## src/rtl/fp32_pkg.sv

```systemverilog
// fp32_pkg: shared constants, field helpers and FSM states
// for the sequential binary32 divider.
package fp32_pkg;

    localparam int EXP_BIAS = 127;
    localparam int EXP_W    = 8;
    localparam int FRAC_W   = 23;
    localparam int MANT_W   = FRAC_W + 1;
    localparam int QBITS    = 26;
    localparam int LATENCY  = 28;

    localparam logic [31:0] QNAN    = 32'h7FC00000;
    localparam logic [31:0] POS_INF = 32'h7F800000;

    localparam logic signed [9:0] BIAS10 = 10'sd127;

    typedef enum logic [1:0] {
        S_IDLE,
        S_UNPACK,
        S_DIVIDE,
        S_ROUND
    } state_e;

    function automatic logic f_sign(input logic [31:0] x);
        return x[31];
    endfunction

    function automatic logic [EXP_W-1:0] f_exp(input logic [31:0] x);
        return x[30:23];
    endfunction

    function automatic logic [FRAC_W-1:0] f_frac(input logic [31:0] x);
        return x[22:0];
    endfunction

endpackage

```

## src/rtl/fp32_mant_div.sv

```systemverilog
// fp32_mant_div: 24-bit restoring divider, one quotient bit
// per step, integer bit first, sticky from the final remainder.
import fp32_pkg::*;

module fp32_mant_div (
    input  logic              clk,
    input  logic              rst_n,
    input  logic              load_i,
    input  logic              step_i,
    input  logic [MANT_W-1:0] dividend_i,
    input  logic [MANT_W-1:0] divisor_i,
    output logic [QBITS-1:0]  quot_o,
    output logic              sticky_o
);

    logic [MANT_W:0]   rem_q;
    logic [MANT_W-1:0] div_q;
    logic [QBITS-1:0]  quot_q;
    logic              ge;
    logic [MANT_W-1:0] rem_n;

    // Trial subtraction; partial remainder stays below 2*divisor
    always_comb begin
        ge    = rem_q >= {1'b0, div_q};
        rem_n = rem_q[MANT_W-1:0];
        if (ge) begin
            rem_n = MANT_W'(rem_q - {1'b0, div_q});
        end
    end

    // Load operands, then shift in one quotient bit per step
    always_ff @(posedge clk or negedge rst_n) begin
        if (!rst_n) begin
            rem_q  <= '0;
            div_q  <= '0;
            quot_q <= '0;
        end else if (load_i) begin
            rem_q  <= {1'b0, dividend_i};
            div_q  <= divisor_i;
            quot_q <= '0;
        end else if (step_i) begin
            quot_q <= {quot_q[QBITS-2:0], ge};
            rem_q  <= {rem_n, 1'b0};
        end
    end

    assign quot_o   = quot_q;
    assign sticky_o = |rem_q;

endmodule

```

## src/rtl/fp32_divide.sv

```systemverilog
// fp32_divide: sequential binary32 divider, RNE rounding,
// flush-to-zero inputs, fixed 28-clock start-to-done latency.
import fp32_pkg::*;

module fp32_divide (
    input  logic        clk,
    input  logic        rst_n,
    input  logic        start,
    input  logic [31:0] a,
    input  logic [31:0] b,
    output logic        busy,
    output logic        done,
    output logic [31:0] result,
    output logic [4:0]  flags
);

    state_e state_q, state_d;
    logic [4:0]  cnt_q;
    logic [31:0] a_q, b_q;
    logic        special_q;
    logic [31:0] spec_res_q;
    logic [4:0]  spec_flags_q;
    logic        sign_q;
    logic signed [9:0] exp_q;
    logic [31:0] result_q;
    logic [4:0]  flags_q;
    logic        done_q;

    logic accept, div_load, div_step, round_en;

    logic [QBITS-1:0] quot;
    logic             sticky;

    logic        un_special;
    logic [31:0] un_res;
    logic [4:0]  un_flags;
    logic        un_sign;
    logic signed [9:0] un_exp;

    logic [31:0] rd_res;
    logic [4:0]  rd_flags;

    // State register
    always_ff @(posedge clk or negedge rst_n) begin
        if (!rst_n) state_q <= S_IDLE;
        else        state_q <= state_d;
    end

    // Next-state: fixed sequence, DIVIDE runs QBITS clocks
    always_comb begin
        state_d = state_q;
        unique case (state_q)
            S_IDLE:   if (start) state_d = S_UNPACK;
            S_UNPACK: state_d = S_DIVIDE;
            S_DIVIDE: if (cnt_q == 5'(QBITS-1)) state_d = S_ROUND;
            S_ROUND:  state_d = S_IDLE;
            default:  state_d = S_IDLE;
        endcase
    end

    // State-decoded control strobes
    always_comb begin
        busy     = state_q != S_IDLE;
        accept   = (state_q == S_IDLE) && start;
        div_load = state_q == S_UNPACK;
        div_step = state_q == S_DIVIDE;
        round_en = state_q == S_ROUND;
    end

    // Step counter for the divide phase
    always_ff @(posedge clk or negedge rst_n) begin
        if (!rst_n)        cnt_q <= '0;
        else if (div_load) cnt_q <= '0;
        else if (div_step) cnt_q <= cnt_q + 5'd1;
    end

    fp32_mant_div u_mdiv (
        .clk        (clk),
        .rst_n      (rst_n),
        .load_i     (div_load),
        .step_i     (div_step),
        .dividend_i ({1'b1, f_frac(a_q)}),
        .divisor_i  ({1'b1, f_frac(b_q)}),
        .quot_o     (quot),
        .sticky_o   (sticky)
    );

    // Classify operands; specials still run the divider for fixed latency
    always_comb begin
        logic [7:0] ea, eb;
        logic a_nan, b_nan, a_inf, b_inf, a_zero, b_zero;
        ea      = f_exp(a_q);
        eb      = f_exp(b_q);
        a_nan   = (ea == 8'hFF) && (f_frac(a_q) != '0);
        b_nan   = (eb == 8'hFF) && (f_frac(b_q) != '0);
        a_inf   = (ea == 8'hFF) && (f_frac(a_q) == '0);
        b_inf   = (eb == 8'hFF) && (f_frac(b_q) == '0);
        a_zero  = ea == 8'h00;
        b_zero  = eb == 8'h00;
        un_sign = f_sign(a_q) ^ f_sign(b_q);
        un_exp  = $signed({2'b00, ea}) - $signed({2'b00, eb}) + BIAS10;
        un_special = 1'b1;
        un_res     = '0;
        un_flags   = '0;
        if (a_nan || b_nan || (a_zero && b_zero) || (a_inf && b_inf)) begin
            un_res   = QNAN;
            un_flags = 5'b10000;
        end else if (a_inf) begin
            un_res = {un_sign, POS_INF[30:0]};
        end else if (b_zero) begin
            un_res   = {un_sign, POS_INF[30:0]};
            un_flags = 5'b01000;
        end else if (a_zero || b_inf) begin
            un_res = {un_sign, 31'b0};
        end else begin
            un_special = 1'b0;
        end
    end

    // Normalise, round to nearest even, range-check and pack
    always_comb begin
        logic [MANT_W-1:0] mant;
        logic [MANT_W:0]   sum;
        logic [MANT_W-1:0] mant_r;
        logic g, r, inc;
        logic signed [9:0] e;
        if (quot[QBITS-1]) begin
            mant = quot[QBITS-1:2];
            g    = quot[1];
            r    = quot[0];
            e    = exp_q;
        end else begin
            mant = quot[QBITS-2:1];
            g    = quot[0];
            r    = 1'b0;
            e    = exp_q - 10'sd1;
        end
        inc = g & (r | sticky | mant[0]);
        sum = {1'b0, mant} + {{MANT_W{1'b0}}, inc};
        if (sum[MANT_W]) begin
            mant_r = sum[MANT_W:1];
            e      = e + 10'sd1;
        end else begin
            mant_r = sum[MANT_W-1:0];
        end
        rd_res   = {sign_q, e[7:0], mant_r[FRAC_W-1:0]};
        rd_flags = {4'b0000, g | r | sticky};
        if (special_q) begin
            rd_res   = spec_res_q;
            rd_flags = spec_flags_q;
        end else if (e >= 10'sd255) begin
            rd_res   = {sign_q, POS_INF[30:0]};
            rd_flags = 5'b00101;
        end else if (e <= 10'sd0) begin
            rd_res   = {sign_q, 31'b0};
            rd_flags = 5'b00011;
        end
    end

    // Operand capture and unpacked-operand registers
    always_ff @(posedge clk or negedge rst_n) begin
        if (!rst_n) begin
            a_q          <= '0;
            b_q          <= '0;
            special_q    <= 1'b0;
            spec_res_q   <= '0;
            spec_flags_q <= '0;
            sign_q       <= 1'b0;
            exp_q        <= '0;
        end else begin
            if (accept) begin
                a_q <= a;
                b_q <= b;
            end
            if (div_load) begin
                special_q    <= un_special;
                spec_res_q   <= un_res;
                spec_flags_q <= un_flags;
                sign_q       <= un_sign;
                exp_q        <= un_exp;
            end
        end
    end

    // Result/flags held until next round; done is a one-cycle pulse
    always_ff @(posedge clk or negedge rst_n) begin
        if (!rst_n) begin
            result_q <= '0;
            flags_q  <= '0;
            done_q   <= 1'b0;
        end else begin
            done_q <= round_en;
            if (round_en) begin
                result_q <= rd_res;
                flags_q  <= rd_flags;
            end
        end
    end

    assign done   = done_q;
    assign result = result_q;
    assign flags  = flags_q;

endmodule

```

## config.mk

```make
export PLATFORM = ihp-sg13g2
export DESIGN_NAME = fp32_divide
export DESIGN_NICKNAME = d
export VERILOG_FILES = /design/src/rtl/fp32_pkg.sv /design/src/rtl/fp32_mant_div.sv /design/src/rtl/fp32_divide.sv
export SDC_FILE = /design/constraint.sdc
export NUM_CORES = 1
export LEC_CHECK = 0
export ABC_AREA = 1
export BUFFER_PORTS_ARGS = -buffer_cell sg13g2_buf_2
export CAP_MARGIN = 15
export CORE_ASPECT_RATIO = 0.7
export CORE_MARGIN = 20
export CORE_UTILIZATION = 29
export CTS_CLUSTER_SIZE = 6
export DETAILED_ROUTE_END_ITERATION = 16
export RECOVER_POWER = 50
export SETUP_SLACK_MARGIN = 0.5
export SYNTH_ARGS = -nofsm -noshare
export SYNTH_HDL_FRONTEND = slang
export SYNTH_SLANG_ARGS = --single-unit
```

## constraint.sdc

```tcl
create_clock -name clk -period 5.09 [get_ports clk]
set_input_delay 0.509 -clock clk [delete_from_list [all_inputs] [get_ports clk]]
set_output_delay 0.509 -clock clk [all_outputs]
set_load 0.02 [all_outputs]
```

======== Word-level counts from Yosys, hierarchy flattened ========
Index checks and enable logic that the tools add are counted.
word-level totals
  register bits after elaboration ......... 233
  input bits .............................. 67
  output and inout bits ................... 39
  word-level logic and storage cells ...... 94
operators by class
  add/sub/neg operators ................... 7
  order comparisons ....................... 3
  equal/unequal tests ..................... 8
  multiplexer cells ....................... 33
  bitwise logic cells ..................... 6
  reduce and logical (&&, ||, !) cells .... 22
operators by type and width
  operator                                                            count
  2-to-1 mux 32 bit                                                   5
  2-to-1 mux 31 bit                                                   2
  2-to-1 mux 26 bit                                                   2
  2-to-1 mux 25 bit                                                   2
  2-to-1 mux 24 bit                                                   2
  logical NOT 23 bit                                                  2
  nonzero test 23 bit                                                 2
  adder 24 x 1 -> 25 bit                                              1
  greater-or-equal comparator 25 x 24 -> 1 bit                        1
  OR reduction 25 bit                                                 1
  subtractor 24 bit                                                   1
  2-to-1 mux 23 bit                                                   1
  2-to-1 mux 10 bit                                                   2
  2-to-1 mux 5 bit                                                    4
  == test 8 bit, second input constant                                2
  logical NOT 8 bit                                                   2
  adder 10 x 2 -> 10 bit, second input constant                       1
  adder 9 x 8 -> 10 bit, second input constant                        1
  greater-or-equal comparator 10 x 9 -> 1 bit, second input constant  1
  less-or-equal comparator 10 x 1 -> 1 bit, second input constant     1
  subtractor 10 x 2 -> 10 bit, second input constant                  1
  subtractor 8 x 8 -> 9 bit                                           1
  2-to-1 mux 4 bit                                                    2
  case mux 2 bit (4 select lines)                                     1
  other kinds (17)                                                    38

======== Logic depth before layout (Yosys ltp) ========
Gate-level depths: netlist of the first run.
  word-level depth ........................ 10
  depth in mapped cells ................... 33
  depth with buffers taken out ............ 31

======== Modules after synthesis ========
A second synthesis of the first run with hierarchy kept.
second synthesis, totals
  cells, all modules ...................... 1320
  area, all modules ....................... 20095.1 um^2
by module, submodules not included
  module         instances  cells an instance  area each (um^2)  sequential area each (um^2)
  fp32_divide    1          754                12099.9           6123.6
  fp32_mant_div  1          566                7995.2            3674.2

======== Worst setup path before layout of the first run ========
OpenSTA, ideal clock, no wires.
  path kind ............................... reg2reg
  start ................................... register u_mdiv.quot_q[25], in the netlist u_mdiv.quot_o[25]
  end ..................................... register result_q[14], in the netlist result[14]
  setup time .............................. 0.123 ns
  arrival ................................. 2.748 ns
  required time ........................... 4.967 ns
  slack ................................... 2.218 ns
  cell stages (with the launch flop) ...... 32
  path buffers ............................ 4
  period minus slack after synthesis ...... 2.872 ns
  cell sequence ........................... dfrbpq_1 > buf_16 > nand2_2 > nor2b_2 > nor2_2 > nand2_2 > nor2_2 > nand2b_2 > nor2_2 > nand2b_2 > nor2_2 > nand2_2 > nor2_2 > nand2_2 > nor2_2 > nand2_2 > nor2_2 > nand3_1 > nor3_2 > nand3_1 > buf_4 > nor3_2 > nand2b_2 > nor2_2 > nand3_1 > xnor2_1 > a21oi_2 > nand2_2 > nand3_1 > buf_2 > buf_4 > o21ai_1
on the way
  cells in the longest elaborated chain, start to end .. 10
  elaborated cells between the ends (all ways) .. 16
  classes of those cells .................. 2 x add/sub; 2 x order compare; 9 x mux; 3 x bitwise
ends and longest elaborated chain
  element                                   RTL line             RTL
  start, declared                           fp32_mant_div.sv:18  logic [QBITS-1:0] quot_q;
  start signal, assigned                    fp32_mant_div.sv:42  quot_q <= {quot_q[QBITS-2:0], ge};
  2-to-1 mux 1 bit                          fp32_divide.sv:127   if (quot[QBITS-1]) begin
  OR 1 bit (2 in a row)                     fp32_divide.sv:138   inc = g & (r | sticky | mant[0]);
  bitwise AND 1 bit                         fp32_divide.sv:138
  adder 24 x 1 -> 25 bit                    fp32_divide.sv:139   sum = {1'b0, mant} + {{MANT_W{1'b0}}, inc};
  2-to-1 mux 10 bit                         fp32_divide.sv:140   if (sum[MANT_W]) begin
  less-or-equal comparator 10 x 1 -> 1 bit  fp32_divide.sv:154   end else if (e <= 10'sd0) begin
  2-to-1 mux 31 bit                         fp32_divide.sv:154
  2-to-1 mux 31 bit *                       fp32_divide.sv:151   end else if (e >= 10'sd255) begin
  2-to-1 mux 32 bit *                       fp32_divide.sv:148   if (special_q) begin
  end signal, assigned                      fp32_divide.sv:194   result_q <= rd_res;
  end, declared                             fp32_divide.sv:25    logic [31:0] result_q;
Every way passes the cells marked *; elsewhere a longest branch is shown, timed or not.
A chain may end at the register's enable or synchronous reset.

======== Worst setup path in the final report of the first run ========
  start ................................... register u_mdiv.quot_q[25], in the netlist u_mdiv.quot_o[25]
  end ..................................... register result_q[9], in the netlist result[9]
Same word-level chain as after synthesis.

==> results of run 1 <==
-- through the flow --
stage	setup WS, ns	cells
after CTS	1.08	1472
after detailed placement	1.10	1415
after global routing	0.599	1472
after floorplan	2.22	1267
final	1.14	1472
after global placement	1.33	1415
-- where the power goes --
group	internal, W	switching [W]
clock	0.00140	0.000566
sequential	0.00306	0.000362
combinational	0.000966	0.00141
total	0.00543	0.00234
-- worst min-delay path: stages, from the launching register on --
cell and delay, ns:
dfrbpq_1 0.17, nand2_1 0.04, o21ai_1 0.04
-- state kept, by name, summed over array words and instances (netlist names) --
name           flops
state_q            2
done               1
a_q               32
spec_flags_q       1
u_mdiv.rem_q      25
flags              5
result            32
exp_q             10
spec_res_q         3
u_mdiv.quot_o     26
u_mdiv.div_q      24
cnt_q              5
b_q               32
sign_q             1
special_q          1
-- cells by family (layout without fill, tap and decap cells) --
logic type	Yosys count	in the layout	share of synthesized area
muxes	37	37	0.0348
AOI/OAI and AO/OA	247	247	0.121
xor gates and xnor gates	80	80	0.0601
and+or+nand+nor	509	509	0.214
DFF	200	200	0.507
buffers and inverters	194	399	0.0631
-- area by class of cell --
cell class | instances | share of cell area
inverters | 143 | 0.0343
flip-flops and latches | 200 | 0.432
multi-input cells | 873 | 0.366
repair buffers | 199 | 0.0688
clock inverters | 8 | 0.00192
clock buffers | 49 | 0.0979
-- worst paths after layout --
kind                                   start         end  slack [ns]  cells after the start
setup reg to reg           u_mdiv.quot_o[25]   result[9]        1.14                     31
setup / recovery           u_mdiv.quot_o[25]   result[9]        1.14                     31
hold / removal                     result[6]   result[6]        0.29                      2
min in group asynchronous              rst_n      a_q[5]        0.55                      1
max in group asynchronous              rst_n  result[23]        3.26                      6
hold reg to reg                    result[6]   result[6]        0.29                      2
-- cell usage in the layout (no fill, tap or decap) --
cell type,synthesis,layout
nand2_1,219,219
a221oi_1,1,1
nor4_1,20,20
buf_2,2,65
dfrbpq_1,200,200
nand2_2,10,10
nand4_1,10,10
or4_1,2,2
xnor2_1,56,56
nor3_2,2,2
a21o_1,5,5
nand3b_1,2,2
a21oi_2,1,1
nand3_1,31,31
nor2_1,129,129
o21ai_1,124,124
nor2b_2,1,1
buf_16,1,49
a21oi_1,82,82
nand2b_2,3,3
inv_1,143,151
nor2_2,13,13
a22oi_1,34,34
nor3_1,12,12
and2_1,13,13
xor2_1,24,24
nand2b_1,32,32
buf_1,44,134
or2_1,2,2
nor2b_1,8,8
mux2_1,37,37
-- layer usage --
metal / wire [µm] / part of all wire / up-vias / global-route usage
Metal5: 0 / 0 / - / 0
Metal3: 20300 / 0.51 / 78 / 0.109
Metal2: 18800 / 0.48 / 3956 / 0.124
Metal1: - / - / 4701 / -
Metal4: 332 / 0.0084 / 0 / 0
==> metrics.md, run 1 <==
| Metric | Value |
|---|---|
| Synth top area cells | dfrbpq_1 (51%), nand2_1 (8.2%), o21ai_1 (5.8%), nor2_1 (4.8%), xnor2_1 (4.2%) |
| Worst Max-Slew Pin Slew | 0.447 ns |
| Syn Area/Cell | 15.2 µm² |
| Post-Synthesis Cells | 1267 |
| Die area | 0.0892 mm² |
| Worst-path maximum fanout | 8 |
| Pre-Repair DR Iteration Count | 4 |
| Num CTS Buffers | 49 |
| Worst-path clk slew | 0.02 ns |
| RSZ-0062 raised after global routing | false |
| Clock root cell | buf_16 |
| IO Pins | 106 |
| Sequential area share after synthesis | 0.507 |
| PostCTS Resize Cnt | 0 |
| Initial Util | 0.296 |
| Starting DRC count in detailed routing | 317 |
| Area after DPL | 0.0205 mm² |
| I/O Buffers | 105 |
| WP buf/inv | 2 |
| Vias in the first global route | 9438 |
| Placer Congestion | 0.506 |
| Max Transition Viols Final | 0 |
| Ys flop type | dfrbpq_1 |
| Post-layout nets | 1533 |
| Global-route wire length before repair | 61.8 mm |
| # diodes | 0 |
| Share of the synthesized area in the top cell type | 0.507 |
| Cell taking the most area after synthesis | dfrbpq_1 |
| Pleak | 2790 nW |
| Pin count of the biggest net entering global routing | 17 |
| Final Cycle Share | 0.776 |
| Max-cap viol count | 0 |
| Initial antenna violation count | 0 |
| Hold Crit Class | register to register |
| GRT Resource Usage Total | 0.0581 |
| Kind of start point of the critical path | register |
| Post-synthesis sequential element count | 200 |
| Most frequent cell after synthesis | nand2_1 |
| Slowest CP cell | nand3_1 |
| CTS H-tree depth | 5 |
| Tap Cells | 0 |
| CP top delay family | simple AND/OR/NAND/NOR gates |
| Post-synth cell types | 32 |
| Final Hold Viols | 0 |
| Status | finished, violations left |
| CTS Buffer Depth | 3 |
| WP data required | 5.24 ns |
| Post-CTS Hold Buffers | 0 |
| Routed WL | 39.4 mm |
| Worst Path Arrival | 4.10 ns |
| Fillers | 4191 |
| Endpoint class of the critical path | register |
| Post-synth net total | 1334 |
| TritonCTS clock tree | done |
| Die width | 348 µm |
| Power, Total | 0.00777 W |
| Clock sink count | 200 |
| Failing checks | max-fanout violations |
| Synth Warn # | 1 |
| Final instance area | 0.0227 mm² |
| Kind of critical path | register to register |
| Worst Skew | 0.00447 ns |
| Most frequent cells after synthesis | nand2_1 (219), dfrbpq_1 (200), inv_1 (143), nor2_1 (129), o21ai_1 (124) |
| Rel. slew slack | 0.822 |
| Post-Syn Area | 0.0193 mm² |
| Final ANT Viol Nets | 0 |
| Multi-input gate area | 0.00830 mm² |
| Ratio of cells with drive above 1 in the final layout | 0.0978 |
| Row count | 56 |
| Final core occ | 0.348 |
| Drt wl/cell | 26.8 µm |
| Die Y | 256 µm |
| Area Growth Syn to Fin | 17.5% |
| Post-DP HPWL | 31.4 mm |
| Total negative slack | 0 ns |
| Number of max-fanout violations in the final report | 1 |
| Most frequent CP cell | nor2_2 |
| Final Critical Period | 3.95 ns |
| Worst skew pair latency | 0.29 ns |
| Core Region | 0.0652 mm² |
| Min Hold Slack | 0.285 ns |
| Post-CTS Setup Bufs | 0 |
| Overflow after GRT | 0 |
| Final setup fails | 0 |
| Cell area power density | 342 mW/mm² |
| Slowest Stage Delay on Critical Path | 0.33 ns |
| Fmax | 253 MHz |
| DRC Markers | 0 |
| Detailed-route via count | 8735 |
| Register area | 0.00980 mm² |
| Max VDD drop | 0.0115 V |
| Vias/cell | 5.93 |
No activity file was read; power rests on OpenSTA's default activity.
==> inputs of run 2 (changes only) <==
==> constraint.sdc (replaced) <==
create_clock -name clk -period 4 [get_ports clk]
set_input_delay 0.4 -clock clk [delete_from_list [all_inputs] [get_ports clk]]
set_output_delay 0.4 -clock clk [all_outputs]
set_load 0.02 [all_outputs]
==> run 2 against run 1 <==
The flow still finishes with violations (max-fanout violations). Core utilization grew 0.31 points. Global-route usage is essentially flat. Flip-flop and latch count is the same. Combinational power grew 29%. Register-to-register slack lost 0.36 ns. Wire length grew 0.55%. Power grew 28%. Sequential share of layout area shrank 0.38 points. Hold slack is essentially flat. Cell count grew 1.4%. Critical endpoint is now result[2].
==> metrics.md, run 2 (synthesized netlist as in run 1, its figures left out) <==
| Metric | Value |
|---|---|
| TritonCTS clock tree | done (unchanged) |
| Die width | 348 µm (unchanged) |
| Hold Crit Class | register to register (unchanged) |
| Pleak | 2770 nW (was 2790 nW) |
| CTS H-tree depth | 5 (unchanged) |
| Cell area power density | 434 mW/mm² (was 342 mW/mm²) |
| Kind of critical path | register to register (unchanged) |
| Slowest Stage Delay on Critical Path | 0.22 ns (was 0.33 ns) |
| Final instance area | 0.0229 mm² (was 0.0227 mm²) |
| Worst Max-Slew Pin Slew | 0.428 ns (was 0.447 ns) |
| Max-cap viol count | 0 (unchanged) |
| Tap Cells | 0 (unchanged) |
| Fmax | 310 MHz (was 253 MHz) |
| Worst Path Arrival | 3.39 ns (was 4.10 ns) |
| Reg-to-reg critical path startpoint | u_mdiv.quot_o[25] (unchanged) |
| Most frequent cells in the layout | nand2_1 (219), dfrbpq_1 (199), inv_1 (151) (was nand2_1 (219), dfrbpq_1 (200), inv_1 (151)) |
| Number of max-fanout violations in the final report | 1 (unchanged) |
| Hold Path End | result[20] (was result[6]) |
| Post-CTS Hold Buffers | 0 (unchanged) |
| Initial Util | 0.296 (unchanged) |
| Total negative slack | 0 ns (unchanged) |
| Ratio of cells with drive above 1 in the final layout | 0.105 (was 0.0978) |
| Overflow after GRT | 0 (unchanged) |
| WP data required | 4.16 ns (was 5.24 ns) |
| Clock root cell | buf_16 (unchanged) |
| Placer Congestion | 0.506 (about the same) |
| Pre-Repair DR Iteration Count | 4 (unchanged) |
| Num CTS Buffers | 49 (unchanged) |
| Flop2flop setup slack | 0.78 ns (was 1.14 ns) |
| Die area | 0.0892 mm² (unchanged) |
| Starting DRC count in detailed routing | 391 (was 317) |
| Max Transition Viols Final | 0 (unchanged) |
| Drt wl/cell | 26.6 µm (was 26.8 µm) |
| Status | finished, violations left (unchanged) |
| Multi-input gate area | 0.00831 mm² (was 0.00830 mm²) |
| Die Y | 256 µm (unchanged) |
| Worst skew pair latency | 0.29 ns (about the same) |
| Max VDD drop | 0.0135 V (was 0.0115 V) |
| Global-route wire length before repair | 62.1 mm (was 61.8 mm) |
| Post-layout nets | 1553 (was 1533) |
| Area after DPL | 0.0205 mm² (about the same) |
| Worst flop-to-flop path endpoint | result[2] (was result[9]) |
| DRC Markers | 0 (unchanged) |
| Slowest CP cell | dfrbpq_2 (was nand3_1) |
| Pin count of the biggest net entering global routing | 17 (unchanged) |
| Detailed-route via count | 8803 (was 8735) |
| Worst-path maximum fanout | 8 (unchanged) |
| RSZ-0062 raised after global routing | false (unchanged) |
| Final Hold Viols | 0 (unchanged) |
| Final setup fails | 0 (unchanged) |
| IO Pins | 106 (unchanged) |
| Fillers | 4207 (was 4191) |
| Register area | 0.00980 mm² (about the same) |
| Post-DP HPWL | 31.4 mm (about the same) |
| Failing checks | max-fanout violations (unchanged) |
| # diodes | 0 (unchanged) |
| I/O Buffers | 105 (unchanged) |
| Routed WL | 39.6 mm (was 39.4 mm) |
| Core Region | 0.0652 mm² (unchanged) |
| Hold path start | result[20] (was result[6]) |
| Vias/cell | 5.90 (was 5.93) |
| CTS Buffer Depth | 3 (unchanged) |
| Vias in the first global route | 9366 (was 9438) |
| GRT Resource Usage Total | 0.0584 (was 0.0581) |
| Worst-path clk slew | 0.02 ns (about the same) |
| Most frequent CP cell | nor2_2 (unchanged) |
| Final Critical Period | 3.22 ns (was 3.95 ns) |
| Worst Skew | 0.00644 ns (was 0.00447 ns) |
| Endpoint class of the critical path | register (unchanged) |
| Final ANT Viol Nets | 0 (unchanged) |
| Row count | 56 (unchanged) |
| Initial antenna violation count | 0 (unchanged) |
| Worst r2r path cells | 32 (was 31) |
| Kind of start point of the critical path | register (unchanged) |
| Clock sink count | 200 (unchanged) |
| Area Growth Syn to Fin | 18.6% (was 17.5%) |
| Hold Crit Depth | 2 (unchanged) |
| Final Cycle Share | 0.806 (was 0.776) |
| Rel. slew slack | 0.829 (was 0.822) |
| WP buf/inv | 5 (was 2) |
| Most common cell after layout, fill and taps aside | nand2_1 (unchanged) |
| CP top delay family | simple AND/OR/NAND/NOR gates (unchanged) |
[run 2: cell count changes in the layout (fill, tap and decap cells not counted)]
cell and change:
buf_1 +11, buf_2 +5, buf_4 +3, buf_8 +1, dfrbpq_1 -1, dfrbpq_2 +1, nor2_1 -1, nor2_2 +1
nor3_1 -1, nor3_2 +1
[run 2: cell type report]
| type | instances | share of cell area |
|---|---|---|
| Sequential cell | 200 | 0.428 |
| Multi-Input combinational cell | 873 | 0.363 |
| Clock buffer | 49 | 0.0970 |
| Timing Repair Buffer | 219 | 0.0766 |
| Inverter | 143 | 0.0340 |
| Clock inverter | 8 | 0.00190 |
[run 2: metal layers]
| layer | vias up | track usage | routed length, µm |
|---|---|---|---|
| Metal1 | 4731 | - | - |
| Metal2 | 3983 | 0.125 | 18700 |
| Metal3 | 89 | 0.110 | 20500 |
| Metal4 | 0 | 0 | 414 |
| Metal5 | - | 0 | 0 |
[run 2: through the flow]
| stage | power (W) | hold slack, ns | instances | utilization | worst slack (ns) |
|---|---|---|---|---|---|
| 2_1_floorplan | 0.00656 | 0.268 | 1267 | - | 1.13 |
| 3_3_place_gp | 0.00737 | 0.283 | 1416 | 0.315 | 0.394 |
| 3_5_place_dp | 0.00743 | 0.282 | 1416 | 0.315 | 0.232 |
| 4_1_cts | 0.00997 | 0.257 | 1476 | 0.350 | 0.560 |
| 5_1_grt | 0.0105 | 0.263 | 1492 | 0.351 | 0.471 |
| 6_report | 0.00995 | 0.286 | 1492 | 0.351 | 0.778 |
[run 2: worst register-to-register path, delay by kind of cell (launching register included)]
| kind | cells | stage delay (ns) |
|---|---|---|
| and+or+nand+nor | 23 | 1.99 |
| AOI/OAI and AO/OA | 4 | 0.35 |
| buffers and inverters | 5 | 0.53 |
| DFF | 1 | 0.22 |
[run 2: worst max path at each step]
stage,start,to,slack (ns),cells after the start
after floorplan,u_mdiv.quot_o[25],result[14],1.13,31
after global placement,u_mdiv.quot_o[25],result[5],0.39,30
after detailed placement,u_mdiv.quot_o[25],result[3],0.23,30
after CTS,u_mdiv.quot_o[25],result[2],0.56,32
after global routing,u_mdiv.quot_o[25],result[3],0.47,32
final,u_mdiv.quot_o[25],result[2],0.78,32
[run 2: power breakdown]
part	internal, W	total, W	switching [W]
logic	0.00125	0.00308	0.00182
registers	0.00390	0.00436	0.000456
clock network	0.00178	0.00251	0.000731
total	0.00694	0.00995	0.00301
[run 2: what timing repair did]
| action | in CTS | in global routing |
|---|---|---|
| gates resized for setup | 0 | 12 |
| setup buffers | 3 | 16 |
| pin swaps | 2 | 10 |
| endpoints found under the setup margin | 27 | 38 |
==> inputs of run 3 (changes only) <==
==> constraint.sdc (replaced) <==
create_clock -name clk -period 3.2 [get_ports clk]
set_input_delay 0.32 -clock clk [delete_from_list [all_inputs] [get_ports clk]]
set_output_delay 0.32 -clock clk [all_outputs]
set_load 0.02 [all_outputs]
==> run 3 against run 2 <==
The flow still finishes with violations (max-fanout violations). Power increased by 37%. Non-clock buffer count increased by 112. Cell count grew 7.5%. Largest cell class unchanged.
==> metrics.md, run 3 (synthesized netlist as in run 1, its figures left out) <==
| Metric | Value |
|---|---|
| Worst-path maximum fanout | 6 (was 8) |
| Post-layout nets | 1665 (was 1553) |
| WP data required | 3.37 ns (was 4.16 ns) |
| CTS H-tree depth | 5 (unchanged) |
| Initial Util | 0.296 (unchanged) |
| Worst r2r path cells | 30 (was 32) |
| Metal4 WL | 1.12 mm (was 414 µm) |
| Pre-Repair DR Iteration Count | 5 (was 4) |
| Final ANT Viol Nets | 0 (unchanged) |
| Post-DP HPWL | 32.2 mm (was 31.4 mm) |
| Vias in the first global route | 9543 (was 9366) |
| Hold Crit Class | primary input to register (was register to register) |
| Failing checks | max-fanout violations (unchanged) |
| Final Cycle Share | 0.985 (was 0.806) |
| Detailed-route via count | 9444 (was 8803) |
| Die area | 0.0892 mm² (unchanged) |
| Total negative slack | 0 ns (unchanged) |
| Final core occ | 0.376 (was 0.351) |
| Max Transition Viols Final | 0 (unchanged) |
| Kind of start point of the critical path | register (unchanged) |
| Worst Path Arrival | 3.32 ns (was 3.39 ns) |
| Final Hold Viols | 0 (unchanged) |
| Ratio of cells with drive above 1 in the final layout | 0.148 (was 0.105) |
| Most common cell after layout, fill and taps aside | buf_1 (was nand2_1) |
| Tap Cells | 0 (unchanged) |
| DRC Markers | 0 (unchanged) |
| Initial antenna violation count | 0 (unchanged) |
| Flop2flop setup slack | 0.05 ns (was 0.78 ns) |
| # diodes | 0 (unchanged) |
| Final setup fails | 0 (unchanged) |
| Status | finished, violations left (unchanged) |
| Num CTS Buffers | 49 (unchanged) |
| Global-route wire length before repair | 63.9 mm (was 62.1 mm) |
| Hold Crit Depth | 3 (was 2) |
| Clock root cell | buf_16 (unchanged) |
| Pleak | 2700 nW (was 2770 nW) |
| RSZ-0062 raised after global routing | true (was false) |
| Cell area power density | 555 mW/mm² (was 434 mW/mm²) |
| Endpoint class of the critical path | register (unchanged) |
| WL Metal2 | 20.7 mm (was 18.7 mm) |
| Worst Skew | 0.00859 ns (was 0.00644 ns) |
| IO Pins | 106 (unchanged) |
| Max-cap viol count | 0 (unchanged) |
| Slowest Stage Delay on Critical Path | 0.22 ns (about the same) |
| Drt wl/cell | 27.1 µm (was 26.6 µm) |
| Placer Congestion | 0.509 (was 0.506) |
| Most frequent cells in the layout | buf_1 (240), dfrbpq_1 (196), nand2_1 (183) (was nand2_1 (219), dfrbpq_1 (199), inv_1 (151)) |
| Area Growth Syn to Fin | 26.8% (was 18.6%) |
| Overflow after GRT | 0 (unchanged) |
| CTS Buffer Depth | 3 (unchanged) |
| Max VDD drop | 0.0217 V (was 0.0135 V) |
| Die Y | 256 µm (unchanged) |
| Kind of critical path | register to register (unchanged) |
| Worst Max-Slew Pin Slew | 0.429 ns (was 0.428 ns) |
| Die width | 348 µm (unchanged) |
| Final Critical Period | 3.15 ns (was 3.22 ns) |
| Clock sink count | 200 (unchanged) |
| Rel. slew slack | 0.829 (about the same) |
| Vias/cell | 5.89 (was 5.90) |
| Number of max-fanout violations in the final report | 1 (unchanged) |
| Pre-CTS setup slack | -0.142 ns (was 0.232 ns) |
| Most frequent CP cell | nor2_2 (unchanged) |
| Starting DRC count in detailed routing | 451 (was 391) |
| Post-CTS Hold Buffers | 0 (unchanged) |
| TritonCTS clock tree | done (unchanged) |
| Worst-path clk slew | 0.02 ns (about the same) |
| Power, Total | 0.0136 W (was 0.00995 W) |
| GRT Resource Usage Total | 0.0604 (was 0.0584) |
| I/O Buffers | 105 (unchanged) |
| Fmax | 317 MHz (was 310 MHz) |
| Routed WL | 43.4 mm (was 39.6 mm) |
| Core Region | 0.0652 mm² (unchanged) |
| Slowest CP cell | dfrbpq_2 (unchanged) |
| Pin count of the biggest net entering global routing | 17 (unchanged) |
| Metal3 wire len | 21.6 mm (was 20.5 mm) |
| Worst skew pair latency | 0.29 ns (about the same) |
| Top Layer Used | Metal4 (unchanged) |
| Row count | 56 (unchanged) |
| Final worst slack | 0.0493 ns (was 0.778 ns) |
-- run 3: cell count changes in the layout (fill, tap and decap cells not counted), sizes merged --
cell  previous run  this run
buf            268       380
-- run 3: stage by stage --
| step | area (µm²) | cells | hold slack [ns] |
|---|---|---|---|
| after floorplan | 19300 | 1267 | 0.268 |
| after CTS | 23300 | 1530 | 0.180 |
| after detailed placement | 20700 | 1441 | 0.282 |
| after global placement | 20700 | 1441 | 0.282 |
| final | 24500 | 1604 | 0.209 |
| after global routing | 24500 | 1604 | 0.181 |
-- run 3: area by class of cell --
cell class | instances | area (µm²)
fill | 4124 | 40700
multi-input combinational | 873 | 8550
sequential | 200 | 9810
inverter | 143 | 811
clock buffer | 49 | 2220
clock inverter | 8 | 43.5
timing repair buffer | 331 | 3070
-- run 3: final timing paths --
| check | start | endpoint |
|---|---|---|
| setup / recovery | u_mdiv.quot_o[25] | result[24] |
| hold / removal | a[8] | a_q[8] |
| setup reg to reg | u_mdiv.quot_o[25] | result[24] |
| hold reg to reg | result[18] | result[18] |
| max in group asynchronous | rst_n | result[0] |
| min in group asynchronous | rst_n | u_mdiv.div_q[1] |
-- run 3: report_power, final --
| part | switching [W] | internal, W | total [W] |
|---|---|---|---|
| Combinational | 0.00271 | 0.00227 | 0.00498 |
| Clock | 0.000912 | 0.00223 | 0.00314 |
| Sequential | 0.000587 | 0.00488 | 0.00546 |
-- run 3: what timing repair did --
item	4_1_cts	5_1_grt
pin swaps	16	31
gates resized for setup	7	114
setup buffers	32	74
endpoints found under the setup margin	57	59
-- run 3: worst max-delay path: cells and delay by family, from the launching register on --
kind            cells  cell delay, ns
simple gates       19            1.63
buf+inv             7            0.68
compound gates      3            0.37
flops               1            0.22
xor+xnor            1            0.13
-- run 3: routing by layer --
layer   vias up  global-route usage
Metal1     4953                   -
Metal4        0                   0
Metal2     4306               0.129
Metal3      185               0.114
Metal5        -                   0
